<file path="config.mk">
export PLATFORM = ihp-sg13g2
export DESIGN_NAME = rr_arb8
export DESIGN_NICKNAME = d
export VERILOG_FILES = /design/src/rtl/rr_arb_pkg.sv /design/src/rtl/rr_arb8_pri_enc8.sv /design/src/rtl/rr_arb8.sv
export SDC_FILE = /design/constraint.sdc
export NUM_CORES = 1
export LEC_CHECK = 0
export BUFFER_PORTS_ARGS = -buffer_cell sg13g2_buf_2
export CAP_MARGIN = 20
export CORE_ASPECT_RATIO = 0.9
export CORE_MARGIN = 20
export CORE_UTILIZATION = 55
export DETAILED_ROUTE_END_ITERATION = 8
export PLACE_DENSITY_LB_ADDON = 0.2
export SLEW_MARGIN = 20
export SYNTH_ARGS = -nofsm -noshare
export SYNTH_HDL_FRONTEND = slang
export SYNTH_SLANG_ARGS = --single-unit
</file>
<file path="constraint.sdc">
create_clock -name clock -period 1.8 [get_ports clock]
set_input_delay 0 -clock clock [delete_from_list [all_inputs] [get_ports clock]]
set_output_delay 0 -clock clock [all_outputs]
set_load 0.1 [all_outputs]
</file>
<file path="src/rtl/rr_arb_pkg.sv">
// Shared types and rotate helpers for the 8-way round-robin arbiter.
// Rotation lets a fixed-priority encoder act as a pointer-based search.
package rr_arb_pkg;

   localparam int NUM_REQ = 8;
   localparam int IDX_W   = 3;

   typedef enum logic {
      IDLE  = 1'b0,
      GRANT = 1'b1
   } state_t;

   // Rotate right: bit 'sh' of v lands on bit 0.
   function automatic logic [NUM_REQ-1:0] rotr8(input logic [NUM_REQ-1:0] v,
                                                input logic [IDX_W-1:0]   sh);
      logic [2*NUM_REQ-1:0] w;
      w = {v, v} >> sh;
      return w[NUM_REQ-1:0];
   endfunction

   function automatic logic [NUM_REQ-1:0] rotl8(input logic [NUM_REQ-1:0] v,
                                                input logic [IDX_W-1:0]   sh);
      logic [2*NUM_REQ-1:0] w;
      w = {v, v} << sh;
      return w[2*NUM_REQ-1:NUM_REQ];
   endfunction

endpackage

</file>
<file path="src/rtl/rr_arb8_pri_enc8.sv">
// Combinational fixed-priority encoder, lowest set bit wins.
// Yields one-hot, binary index and an any-valid flag.
import rr_arb_pkg::*;

module pri_enc8 (
   input  logic [NUM_REQ-1:0] i_vec,
   output logic [NUM_REQ-1:0] o_onehot,
   output logic [IDX_W-1:0]   o_idx,
   output logic               o_valid
);

   always_comb begin
      o_onehot = '0;
      o_idx    = '0;
      o_valid  = 1'b0;
      // Walk downward so the lowest set bit is the last (winning) write.
      for (int i = NUM_REQ - 1; i >= 0; i--) begin
         if (i_vec[i]) begin
            o_onehot    = '0;
            o_onehot[i] = 1'b1;
            o_idx       = IDX_W'(i);
            o_valid     = 1'b1;
         end
      end
   end

endmodule

</file>
<file path="src/rtl/rr_arb8.sv">
// 8-requester round-robin arbiter with a per-owner hold limit and a
// mandatory dead cycle between grants. All outputs come straight from flops.
import rr_arb_pkg::*;

// state | meaning
// IDLE  | no owner; gnt=0; a request with en=1 is granted on the next edge
// GRANT | one owner holds gnt; released by done, req drop or hold limit

module rr_arb8 #(
   parameter int MAX_HOLD = 16
) (
   input  logic               clock,
   input  logic               reset_n,
   input  logic               en,
   input  logic [NUM_REQ-1:0] req,
   input  logic               done,
   output logic [NUM_REQ-1:0] gnt,
   output logic [IDX_W-1:0]   gnt_idx,
   output logic               busy,
   output logic               timeout
);

   localparam int HOLD_W = (MAX_HOLD > 2) ? $clog2(MAX_HOLD) : 1;
   localparam logic [HOLD_W-1:0] HOLD_LAST = HOLD_W'(MAX_HOLD - 1);

   state_t               r_state,   w_state_nxt;
   logic [IDX_W-1:0]     r_ptr,     w_ptr_nxt;
   logic [HOLD_W-1:0]    r_hold,    w_hold_nxt;
   logic [NUM_REQ-1:0]   r_gnt,     w_gnt_nxt;
   logic [IDX_W-1:0]     r_idx,     w_idx_nxt;
   logic                 r_busy,    w_busy_nxt;
   logic                 r_timeout, w_timeout_nxt;

   logic [NUM_REQ-1:0]   w_req_rot;
   logic [NUM_REQ-1:0]   w_enc_onehot;
   logic [IDX_W-1:0]     w_enc_idx;
   logic                 w_enc_valid;
   logic [NUM_REQ-1:0]   w_sel_onehot;
   logic [IDX_W-1:0]     w_sel_idx;

   logic                 w_rel_done;
   logic                 w_rel_drop;
   logic                 w_rel_hold;

   assign w_req_rot = rotr8(req, r_ptr);

   pri_enc8 u_pri_enc8 (
      .i_vec    (w_req_rot),
      .o_onehot (w_enc_onehot),
      .o_idx    (w_enc_idx),
      .o_valid  (w_enc_valid)
   );

   assign w_sel_onehot = rotl8(w_enc_onehot, r_ptr);
   assign w_sel_idx    = w_enc_idx + r_ptr;

   assign w_rel_done = done;
   assign w_rel_drop = ~req[r_idx];
   assign w_rel_hold = (r_hold == HOLD_LAST);

   always_ff @(posedge clock or negedge reset_n) begin
      if (!reset_n) begin
         r_state   <= IDLE;
         r_ptr     <= '0;
         r_hold    <= '0;
         r_gnt     <= '0;
         r_idx     <= '0;
         r_busy    <= 1'b0;
         r_timeout <= 1'b0;
      end else begin
         r_state   <= w_state_nxt;
         r_ptr     <= w_ptr_nxt;
         r_hold    <= w_hold_nxt;
         r_gnt     <= w_gnt_nxt;
         r_idx     <= w_idx_nxt;
         r_busy    <= w_busy_nxt;
         r_timeout <= w_timeout_nxt;
      end
   end

   always_comb begin
      w_state_nxt   = r_state;
      w_ptr_nxt     = r_ptr;
      w_hold_nxt    = r_hold;
      w_gnt_nxt     = r_gnt;
      w_idx_nxt     = r_idx;
      w_busy_nxt    = r_busy;
      w_timeout_nxt = 1'b0;

      unique case (r_state)
         IDLE: begin
            w_gnt_nxt  = '0;
            w_busy_nxt = 1'b0;
            if (en && w_enc_valid) begin
               w_state_nxt = GRANT;
               w_gnt_nxt   = w_sel_onehot;
               w_idx_nxt   = w_sel_idx;
               w_busy_nxt  = 1'b1;
               w_hold_nxt  = '0;
            end
         end
         GRANT: begin
            if (w_rel_done || w_rel_drop || w_rel_hold) begin
               w_state_nxt   = IDLE;
               w_gnt_nxt     = '0;
               w_busy_nxt    = 1'b0;
               w_hold_nxt    = '0;
               w_ptr_nxt     = r_idx + IDX_W'(1);
               // Timeout flags only a release the owner did not ask for.
               w_timeout_nxt = w_rel_hold & ~w_rel_done & ~w_rel_drop;
            end else begin
               w_hold_nxt = r_hold + HOLD_W'(1);
            end
         end
         default: begin
            w_state_nxt = IDLE;
            w_gnt_nxt   = '0;
            w_busy_nxt  = 1'b0;
         end
      endcase
   end

   assign gnt     = r_gnt;
   assign gnt_idx = r_idx;
   assign busy    = r_busy;
   assign timeout = r_timeout;

endmodule

</file>
# Word level (Yosys, flattened, before mapping)
# Cells that the tools add are included.
# W data, S select, Z words.
# classes
magnitude_cmp	1
n_addsub	3
reduce_logical	5
bitwise	5
n_shift	2
eq_ne	3
muxes	39
# op_table
cell	count
$mux W8	10
$mux W3	8
$pmux W8 S2	1
$shl A16 B3 Y16	1
$shr A16 B3 Y8	1
$mux W1	14
$mux W4	2
$pmux W4 S2	1
$add A4 B1 Y4 const B	1
$eq A4 B4 Y1 const B	1
$lt A3 B4 Y1 const B	1
$pmux W1 S2	2
$reduce_and A2 Y1	2
$add A3 B1 Y3 const B	1
$add A3 B3 Y3	1
$bmux W1 S3	1
$not A1 Y1	3
$and A1 B1 Y1	2
$logic_or A1 B1 Y1	2
$ne A2 B1 Y1 const B	1
$ne A2 B2 Y1 const B	1
$logic_and A1 B1 Y1	1
# word_totals
word_cells	65
regBits	21
out_inout_bits	13
inputBits	12

# Depth between registers and ports, before layout
# Gate-level depths: netlist (run 1).
# depth
ltp_word	12
ltp_mapped	11
depth_no_buf	8

# Hierarchy
# Synthesis (run 1) repeated with hierarchy kept, for this count alone.
# hier_totals
hier_cells	199
area_unflattened_um2	3137.1
# by_module_without_submodules
module	seq_area_each_um2	cells_per_inst	area_each_um2	n_inst
rr_arb8	1028.8	171	2899.4	1
pri_enc8	0.0	28	237.7	1

# Worst setup path before layout (run 1)
# No wires, ideal clock.
# synth_timing
kind	flip-flop to flip-flop
startpoint	register r_idx[0] (netlist: gnt_idx[0])
endpoint	register r_gnt[3] (netlist: gnt[3])
slack_ns	0.187
path_stages_with_launch	10
t_arrival_ns	1.486
setup_time_ns	0.128
n_path_buf	2
period_less_slack_ns	1.613
t_required_ns	1.672
path_cell_list	dfrbpq_1 -> buf_1 -> mux4_1 -> mux2_1 -> nand2b_1 -> nor2b_1 -> and2_1 -> buf_1 -> nand2_1 -> o21ai_1
# synth_via
elab_chain_len	6
# synth_lines
item	line	rtl
from (decl)	rr_arb8.sv:30	logic [IDX_W-1:0] r_idx, w_idx_nxt;
from (signal assigned)	rr_arb8.sv:75	r_idx <= w_idx_nxt;
$bmux W1 S3	rr_arb8.sv:58	assign w_rel_drop = ~req[r_idx];
$mux W1 (implied by the code)	rr_arb8.sv:58	
$not A1 Y1	rr_arb8.sv:58	
$logic_or A1 B1 Y1 (2 in a row)	rr_arb8.sv:103	if (w_rel_done || w_rel_drop || w_rel_hold) begin
$ne A2 B1 Y1 (no line)	--	
to (signal assigned)	rr_arb8.sv:74	r_gnt <= w_gnt_nxt;
to (decl)	rr_arb8.sv:29	logic [NUM_REQ-1:0] r_gnt, w_gnt_nxt;
# No other way between the ends. The select of a mux whose other input is x is not followed.
# A chain may end at the register's enable or synchronous reset.

# Worst setup path after layout (run 1)
# layout_timing
startpoint	register r_ptr[1]
endpoint	register r_gnt[2] (netlist: gnt[2])
# layout_via
elab_chain_len	12
word_cells_on_any_way	21
classes_between	2 x shift; 18 x mux; 1 x reduce/logical
# layout_lines
item	line	rtl
from (decl)	rr_arb8.sv:27	logic [IDX_W-1:0] r_ptr, w_ptr_nxt;
from (signal assigned)	rr_arb8.sv:72	r_ptr <= w_ptr_nxt;
$shr A16 B3 Y8	rr_arb_pkg.sv:17	w = {v, v} >> sh;
$mux W8 / $mux W1 (equally long branches) (8 in a row)	rr_arb8_pri_enc8.sv:18	if (i_vec[i]) begin
$shl A16 B3 Y16 / $logic_and A1 B1 Y1 (equally long branches)	rr_arb_pkg.sv:24, rr_arb8.sv:94	
$mux W8 *	rr_arb8.sv:94	if (en && w_enc_valid) begin
$pmux W8 S2 *	rr_arb8.sv:90	unique case (r_state)
# Mark *: on every way between the ends. The rest lies on a longest branch, timed or not.

==> run summary, run 1 <==
first-pass GRT wire length - 10.6 mm
Via density - 6.70
IO Count - 25
Synth area leaders - dfrbpq_1, mux4_1, mux2_1
number of hold buffers added after cts - 0
Tap Count - 0
number of global-route vias before repair - 1817
Die Wd - 124 µm
Metal4 Resource Use GR - 0%
max_cap viols - 0
post-layout util - 64.2%
most frequent cells in the layout - buf_2, nand2_1, nor2_1
critical path launch point - r_ptr[1]
Clock Skews - 0.00241 ns
post-synth top area share - 29.5%
Routed wire per std cell - 24.8 µm
gate count of the mapped netlist - 217
grt ovf - 0
Metal2 global-route usage - 15.1%
root buf cell - buf_4
H-tree levels - 2
CTS tree - built
final net count - 273
post-route setup TNS - 0 ns
flops & latches, synth - 21
max-slew violations - 0
Core Area - 6000 µm²
Pre-antenna DRT Iters - 4
Area Growth Syn to Fin - 10.5%
Metal4 routed WL - 196 µm
Worst-path clk slew - 0.05 ns
vias - 1755
average size of a mapped cell - 16.1 µm²
fillers - 319
Slew HR - 87.9%
leading area contributor after synthesis - dfrbpq_1
Min-Delay Path Class - input port to asynchronous set/reset pin
Metal3 WL post-DR - 2.95 mm
diode count - 0
Worst EP required - 1.87 ns
Min Hold Slack - 0.0366 ns
Rows - 19
Residual DRC - 0
commonest non-fill, non-tap cell in the layout - buf_2
fin crit share - 94.5%
R2R Path Start - r_ptr[1]
CTS max path bufs - 2
largest net degree at the start of global routing - 9
gp weighted congestion - 0.491
Metal3 Usage GRT - 10.5%
VDD IR-drop max - 7.09 mV
startpoint types - register
syn nets - 229
max-fanout violation count - 0
die height - 116 µm
FMAX - 588 MHz
Final Hold Viols - 0
Worst Tran Pin Value - 0.304 ns
CP Max Fanout - 8
static leakage - 153 nW
sequential cell area fraction in the yosys report - 29.5%
Final setup viols - 0
class of the most critical setup path - register to register
Post-DRT Antenna Nets - 0
Worst-Skew Late Latency - 0.19 ns
die area - 14300 µm²
status - completed
Top Usage Layer GRT - Metal2
Synth Warn # - 1
proportion of layout cells with a drive suffix above 1 - 19.5%
Cell Area, Synth - 3490 µm²
HPWL after DPL - 5.12 mm
Metal2 WL - 3.36 mm
total track usage - 6.28%
Final min period - 1.70 ns
PortBufs - 24
Initial Util - 58.1%
Clock Sinks - 21
1st-iter DRT viols - 123
clock buffer count from CTS - 5
worst endpoint data arrival time - 1.77 ns
WL final - 6.50 mm
initial antenna violation count - 0
Synth cell types - 33
Setup crit end kind - register
PwrDens - 869 nW/µm²
final timing paths:
kind	cells after the start	end	slack, ns
min	1	r_hold[0]	0.04
min reg2reg	2	gnt[1]	0.28
max reg2reg	8	gnt[2]	0.1
min in group clock	4	timeout	0.09
max in group asynchronous	2	gnt[7]	1.47
max	8	gnt[2]	0.1
layer usage:
metal	vias up	share of wire, %
Metal3	34	45
Metal1	901	-
Metal4	0	3.0
Metal5	-	0
Metal2	820	52
layout make-up:
type	instances	area [µm²]	share of cell area, %
clock buffer	5	72.6	1.88
sequential	21	1030	26.8
inverter	8	50.8	1.32
multi-input combinational	176	2260	58.5
clock inverter	3	16.3	0.424
timing repair buffer	49	426	11.1
state kept, by name (all words and copies together), names as in the netlist:
name     flops
r_hold       4
r_state      1
gnt_idx      3
timeout      1
r_ptr        3
gnt          8
busy         1
power breakdown:
| group | internal, mW | total [mW] | switching [mW] |
|---|---|---|---|
| sequential | 0.859 | 0.988 | 0.129 |
| clock | 0.107 | 0.219 | 0.111 |
| combinational | 0.957 | 2.14 | 1.18 |
| total | 1.92 | 3.35 | 1.42 |
cells in the mapped netlist:
master,number
nand2_1,26
nor2_1,22
dfrbpq_1,21
o21ai_1,18
mux4_1,15
a21oi_1,13
mux2_1,11
nand3_1,11
mux2_2,8
and2_1,7
nor2b_1,7
xnor2_1,7
inv_1,6
buf_1,5
nand2b_1,5
nor4_1,5
a21o_1,4
a221oi_1,4
buf_2,4
nand3b_1,2
nand4_1,2
or2_1,2
or3_1,2
a22oi_1,1
buf_16,1
buf_4,1
buf_8,1
inv_2,1
inv_4,1
nor2_2,1
nor3_2,1
or2_2,1
xor2_1,1
logic make-up after synthesis:
logic type,count (synthesis),synth area share [%]
xor+xnor,8,3.33
buf+inv,20,5.93
compound gates,40,11.5
flops,21,29.5
simple gates,94,23.0
mux,34,26.7
metrics by stage:
step / instance area (µm²) / power, mW / worst slack [ns] / cells
floorplan: 3490 / 2.73 / 0.187 / 217
global placement: 3740 / 3.07 / 0.0556 / 253
detailed placement: 3740 / 3.09 / 0.0448 / 253
CTS: 3830 / 3.31 / 0.0235 / 261
global route: 3850 / 3.55 / -0.00513 / 262
finish: 3850 / 3.35 / 0.0987 / 262
worst max-delay path: stages, from the launching register on:
cell	delay, ns
dfrbpq_1	0.36
mux4_1	0.29
or3_1	0.16
and2_1	0.13
or2_1	0.17
o21ai_1	0.16
mux2_1	0.15
nand3_1	0.09
nand3_1	0.07
timing repair:
item | CTS | global route
gates resized for setup | 0 | 5
endpoints found under the setup margin | 0 | 14
setup buffers | 0 | 1
Power figures use the tool's default switching activity.
==> run 2, diff against run 1 <==
- BUFFER_PORTS_ARGS: -buffer_cell sg13g2_buf_2 -> -buffer_cell sg13g2_buf_4
==> run 2 against run 1 <==
Die area unchanged. Total power increased by 2.1%. Critical path depth increased by 2. Sequential power about the same. Flip-flop and latch count unchanged. Largest cell class unchanged. Via count increased by 2.3%. Core utilization increased by 2.2 points. Global-route usage increased by 0.13 points. Highest routed layer unchanged. Non-clock buffer count unchanged. First-iteration DRC count decreased by 2.4%. Critical path type unchanged.
==> run summary, run 2 (same netlist as run 1, synthesis figures left out) <==
PwrDens - 857 nW/µm²
internal power - 1.98 mW
Metal2 WL - 3.45 mm
max reg flops - 8
sw frac - 42.1%
largest net degree at the start of global routing - 9
grt ovf - 0
Min-Delay Path Class - input port to asynchronous set/reset pin
area of placed instances - 3860 µm²
fin area - 3980 µm²
H-tree levels - 2
fin crit share - 95.3%
Setup crit end kind - register
CTS tree - built
Worst EP required - 1.86 ns
R2R Path Start - r_ptr[0]
Clock Skews - 0.00335 ns
Finished Layout Cells - 262
Area Growth Syn to Fin - 14.3%
CTS max path bufs - 2
die height - 116 µm
max-fanout violation count - 0
Worst-path clk slew - 0.04 ns
1st-iter DRT viols - 120
PortBufs - 24
dpl ws - -0.0242 ns
HPWL after DPL - 5.48 mm
static leakage - 146 nW
critical path launch point - r_ptr[0]
Metal3 WL post-DR - 2.85 mm
clock buffer count from CTS - 5
Post-DRT Antenna Nets - 0
Seq pwr share - 28.9%
worst endpoint data arrival time - 1.78 ns
Critical Path Sink - gnt[2]
Min Hold Slack - 0.0238 ns
post-route setup TNS - 0 ns
VDD IR-drop max - 5.47 mV
status - completed
max-slew violations - 0
final net count - 273
root buf cell - buf_4
max_cap viols - 0
IO Count - 25
commonest non-fill, non-tap cell in the layout - buf_4
post-layout util - 66.4%
class of the most critical setup path - register to register
FMAX - 583 MHz
CP max stage delay - 0.24 ns
crit path cell chain - buf_4, buf_4, mux4_1, or3_1, and2_2, or2_1, o21ai_1, mux2_1, nand3_1, nand3_1
number of global-route vias before repair - 1773
Initial Util - 58.1%
CP Max Fanout - 5
Worst Tran Pin Value - 0.313 ns
Final Power - 3.42 mW
Slew HR - 87.5%
WL final - 6.64 mm
diode count - 0
Pre-antenna DRT Iters - 4
total track usage - 6.40%
first-pass GRT wire length - 10.8 mm
Final min period - 1.72 ns
Rows - 19
Logic pwr share - 65.0%
Clock Sinks - 21
Via density - 6.85
Residual DRC - 0
placed cell count - 253
initial antenna violation count - 0
R2R depth - 10
die area - 14300 µm²
gp weighted congestion - 0.497
Final setup viols - 0
Worst R2R End - gnt[2]
startpoint types - register
Tap Count - 0
most frequent cells in the layout - buf_4, nand2_1, nor2_1
Clk pwr share - 6.0%
crit path max-delay cell type - mux4_1
Worst-Skew Late Latency - 0.19 ns
proportion of layout cells with a drive suffix above 1 - 20.2%
vias - 1795
fin worst setup slack - 0.0842 ns
Routed wire per std cell - 25.3 µm
Die Wd - 124 µm
Final Hold Viols - 0
Net Sw Power - 1.44 mW
Core Area - 6000 µm²
R2R Setup Slk - 0.08 ns
Metal4 routed WL - 339 µm
[run 2: changes by cell type in the layout (fill, tap and decap cells not counted)]
| cell | change |
|---|---|
| and2_2 | +1 |
| nor2_2 | +1 |
| buf_4 | +26 |
| and2_1 | -1 |
| buf_2 | -25 |
| buf_8 | -1 |
| nor2_1 | -1 |
[run 2: layout make-up]
cell class	count	area, µm²
Multi-Input combinational cell	176	2260
Clock inverter	3	16.3
Inverter	8	50.8
Fill cell	317	2010
Timing Repair Buffer	49	553
Sequential cell	21	1030
Clock buffer	5	72.6
[run 2: worst max-delay path: cells and delay by family, from the launching register on]
family,cells,cell delay (ns)
DFF,1,0.21
and+or+nand+nor,5,0.62
muxes,2,0.39
AOI/OAI and AO/OA,1,0.15
buffers and inverters,2,0.24
[run 2: timing repair]
item	4_1_cts	5_1_grt
pin swaps	0	5
hold buffers	0	0
cloned	0	0
resized for setup	1	7
setup buffers	0	1
endpoints found under the setup margin	7	15
[run 2: how the worst min path moves through the flow]
stage / end / cells past startpoint / start / slack [ns]
after detailed placement: r_hold[2] / 1 / reset_n / 0.22
final: r_hold[2] / 1 / reset_n / 0.02
after CTS: r_hold[2] / 1 / reset_n / 0.02
after global routing: r_hold[2] / 1 / reset_n / 0.01
after global placement: r_hold[0] / 1 / reset_n / 0.21
after floorplan: busy / 0 / reset_n / 0.1
[run 2: power by group through the flow]
| stage | Combinational [mW] | Clock [mW] | Sequential [mW] |
|---|---|---|---|
| after floorplan | 1.46 | 0 | 1.27 |
| after global placement | 2.09 | 0 | 0.983 |
| after detailed placement | 2.16 | 0 | 0.994 |
| after CTS | 2.17 | 0.213 | 0.985 |
| after global routing | 2.38 | 0.231 | 1.00 |
| final | 2.22 | 0.207 | 0.989 |
[run 2: per-layer routing]
layer	share of wire (%)	vias up	global-route usage [%]
Metal1	-	905	-
Metal2	52	829	16.3
Metal3	43	61	9.91
Metal4	5.1	0	0.226
Metal5	0	-	0
==> run 3, diff against run 2 <==
- SYNTH_HIERARCHICAL: not set -> 1
- clock period: 1.8 -> 1.92 ns (I/O delays scaled with it)
==> run 3 against run 2 <==
Count of clock-buffer cells in the layout did not move. Sequential power fell by 9.5%. Combinational power fell by 21%. Largest cell class unchanged.
==> run summary, run 3 <==
Setup crit end kind - register
Final min period - 1.86 ns
Cell Area, Synth - 3140 µm²
proportion of layout cells with a drive suffix above 1 - 18.9%
Core Area - 5390 µm²
fin crit share - 96.9%
Post-DRT Antenna Nets - 0
Residual DRC - 0
die area - 13400 µm²
static leakage - 132 nW
max-fanout violation count - 0
Metal2 WL - 3.06 mm
Final Hold Viols - 0
CP Max Fanout - 8
sequential cell area fraction in the yosys report - 32.8%
Clock Sinks - 21
R2R Path Start - r_ptr[1]
diode count - 0
crit path cell chain - buf_8, mux2_1, mux2_1, mux2_1, or4_2, nor3_2, and2_1, mux2_1, mux2_1, nand2b_1, a21oi_2, a21o_1
FMAX - 538 MHz
fin area - 3660 µm²
gp weighted congestion - 0.538
Min-Delay Path Class - input port to asynchronous set/reset pin
Clock Skews - 0.00301 ns
Commonest cells post-synth - mux2_1, dfrbpq_1, nand2_1, a21oi_1
CTS tree - built
Worst EP required - 1.99 ns
placed cell count - 228
leading area contributor after synthesis - dfrbpq_1
Worst-Skew Late Latency - 0.19 ns
most frequent CP cell - mux2_1
Synth area leaders - dfrbpq_1, mux2_1, nand2_1
Metal4 routed WL - 163 µm
largest net degree at the start of global routing - 9
Area Growth Syn to Fin - 16.6%
VDD IR-drop max - 16.3 mV
Tap Count - 0
post-synth top area share - 32.8%
final net count - 254
grt ovf - 0
most numerous cell in the Yosys netlist - mux2_1
fin worst setup slack - 0.0604 ns
CTS max path bufs - 2
flops & latches, synth - 21
Routed wire per std cell - 22.4 µm
critical path launch point - r_ptr[1]
max_cap viols - 0
number of hold buffers added after cts - 0
status - completed
IO Count - 25
max reg flops - 8
most frequent cells in the layout - mux2_1, buf_4, buf_1
ys flop type - dfrbpq_1
initial antenna violation count - 0
PortBufs - 24
commonest non-fill, non-tap cell in the layout - mux2_1
max-slew violations - 0
fillers - 257
CP max stage delay - 0.28 ns
area of placed instances - 3490 µm²
Metal3 WL post-DR - 2.21 mm
root buf cell - buf_4
Initial Util - 58.2%
crit path max-delay cell type - or4_2
PwrDens - 781 nW/µm²
dpl ws - 0.0459 ns
Slew HR - 83.8%
top routing layer used - Metal4
gate count of the mapped netlist - 199
Pre-antenna DRT Iters - 4
Final setup viols - 0
Worst-path clk slew - 0.04 ns
Synth cell types - 29
1st-iter DRT viols - 29
HPWL after DPL - 4.35 mm
RSZ-0062 raised after global routing - yes
CP delay by family, top - multiplexers
total track usage - 5.79%
die height - 112 µm
vias - 1481
average size of a mapped cell - 15.8 µm²
WL final - 5.44 mm
class of the most critical setup path - register to register
Worst Tran Pin Value - 0.406 ns
Die Wd - 120 µm
clock buffer count from CTS - 5
H-tree levels - 2
syn nets - 211
number of global-route vias before repair - 1519
Via density - 6.09
crit path buf inv count - 1
startpoint types - register
first-pass GRT wire length - 8.96 mm
Synth Warn # - 4
Finished Layout Cells - 243
Rows - 18
worst endpoint data arrival time - 1.93 ns
[run 3: what timing repair did]
action | in CTS | in global routing
setup buffers | 0 | 7
resized for setup | 0 | 6
endpoints found under the setup margin | 0 | 12
[run 3: power by group]
group          internal [mW]  switching, mW
registers              0.787          0.107
clock network          0.101         0.0977
logic                  0.819          0.946
[run 3: stage by stage]
stage	hold WS, ns	total power [mW]	TNS (ns)	utilization, %
after floorplan	0.0970	2.28	0	-
after global placement	0.209	2.54	0	64.8
after detailed placement	0.210	2.59	0	64.8
after CTS	0.0113	2.80	0	66.5
after global routing	0.00529	3.02	-0.124	67.9
final	0.0149	2.86	0	67.9
[run 3: layout make-up]
| type | instances | area (µm²) | area share (%) |
|---|---|---|---|
| multi-input cells | 155 | 1920 | 52.5 |
| clock buffers | 5 | 72.6 | 1.98 |
| clock inverters | 3 | 16.3 | 0.446 |
| flip-flops and latches | 21 | 1030 | 28.2 |
| repair buffers | 48 | 557 | 15.2 |
| inverters | 11 | 59.9 | 1.64 |
[run 3: kinds of logic after synthesis]
group	share of synthesized area, %
AND/OR/NAND/NOR	19.4
XOR/XNOR	3.70
flip-flops	32.8
multiplexers	26.1
buffers and inverters	6.71
AO/OA/AOI/OAI	11.2
[run 3: worst paths after layout]
kind / slack [ns] / end / cells after the start
max: 0.06 / gnt[6] / 12
min: 0.01 / gnt_idx[1] / 1
max reg2reg: 0.06 / gnt[6] / 12
min reg2reg: 0.31 / gnt[0] / 1
max in group asynchronous: 1.35 / gnt[1] / 3
min in group clock: 0.09 / gnt_idx[2] / 3
[run 3: routing by layer]
| metal | GRT usage, % | up-vias |
|---|---|---|
| Metal2 | 16.0 | 664 |
| Metal4 | 0 | 0 |
| Metal5 | 0 | - |
| Metal1 | - | 787 |
| Metal3 | 8.22 | 30 |
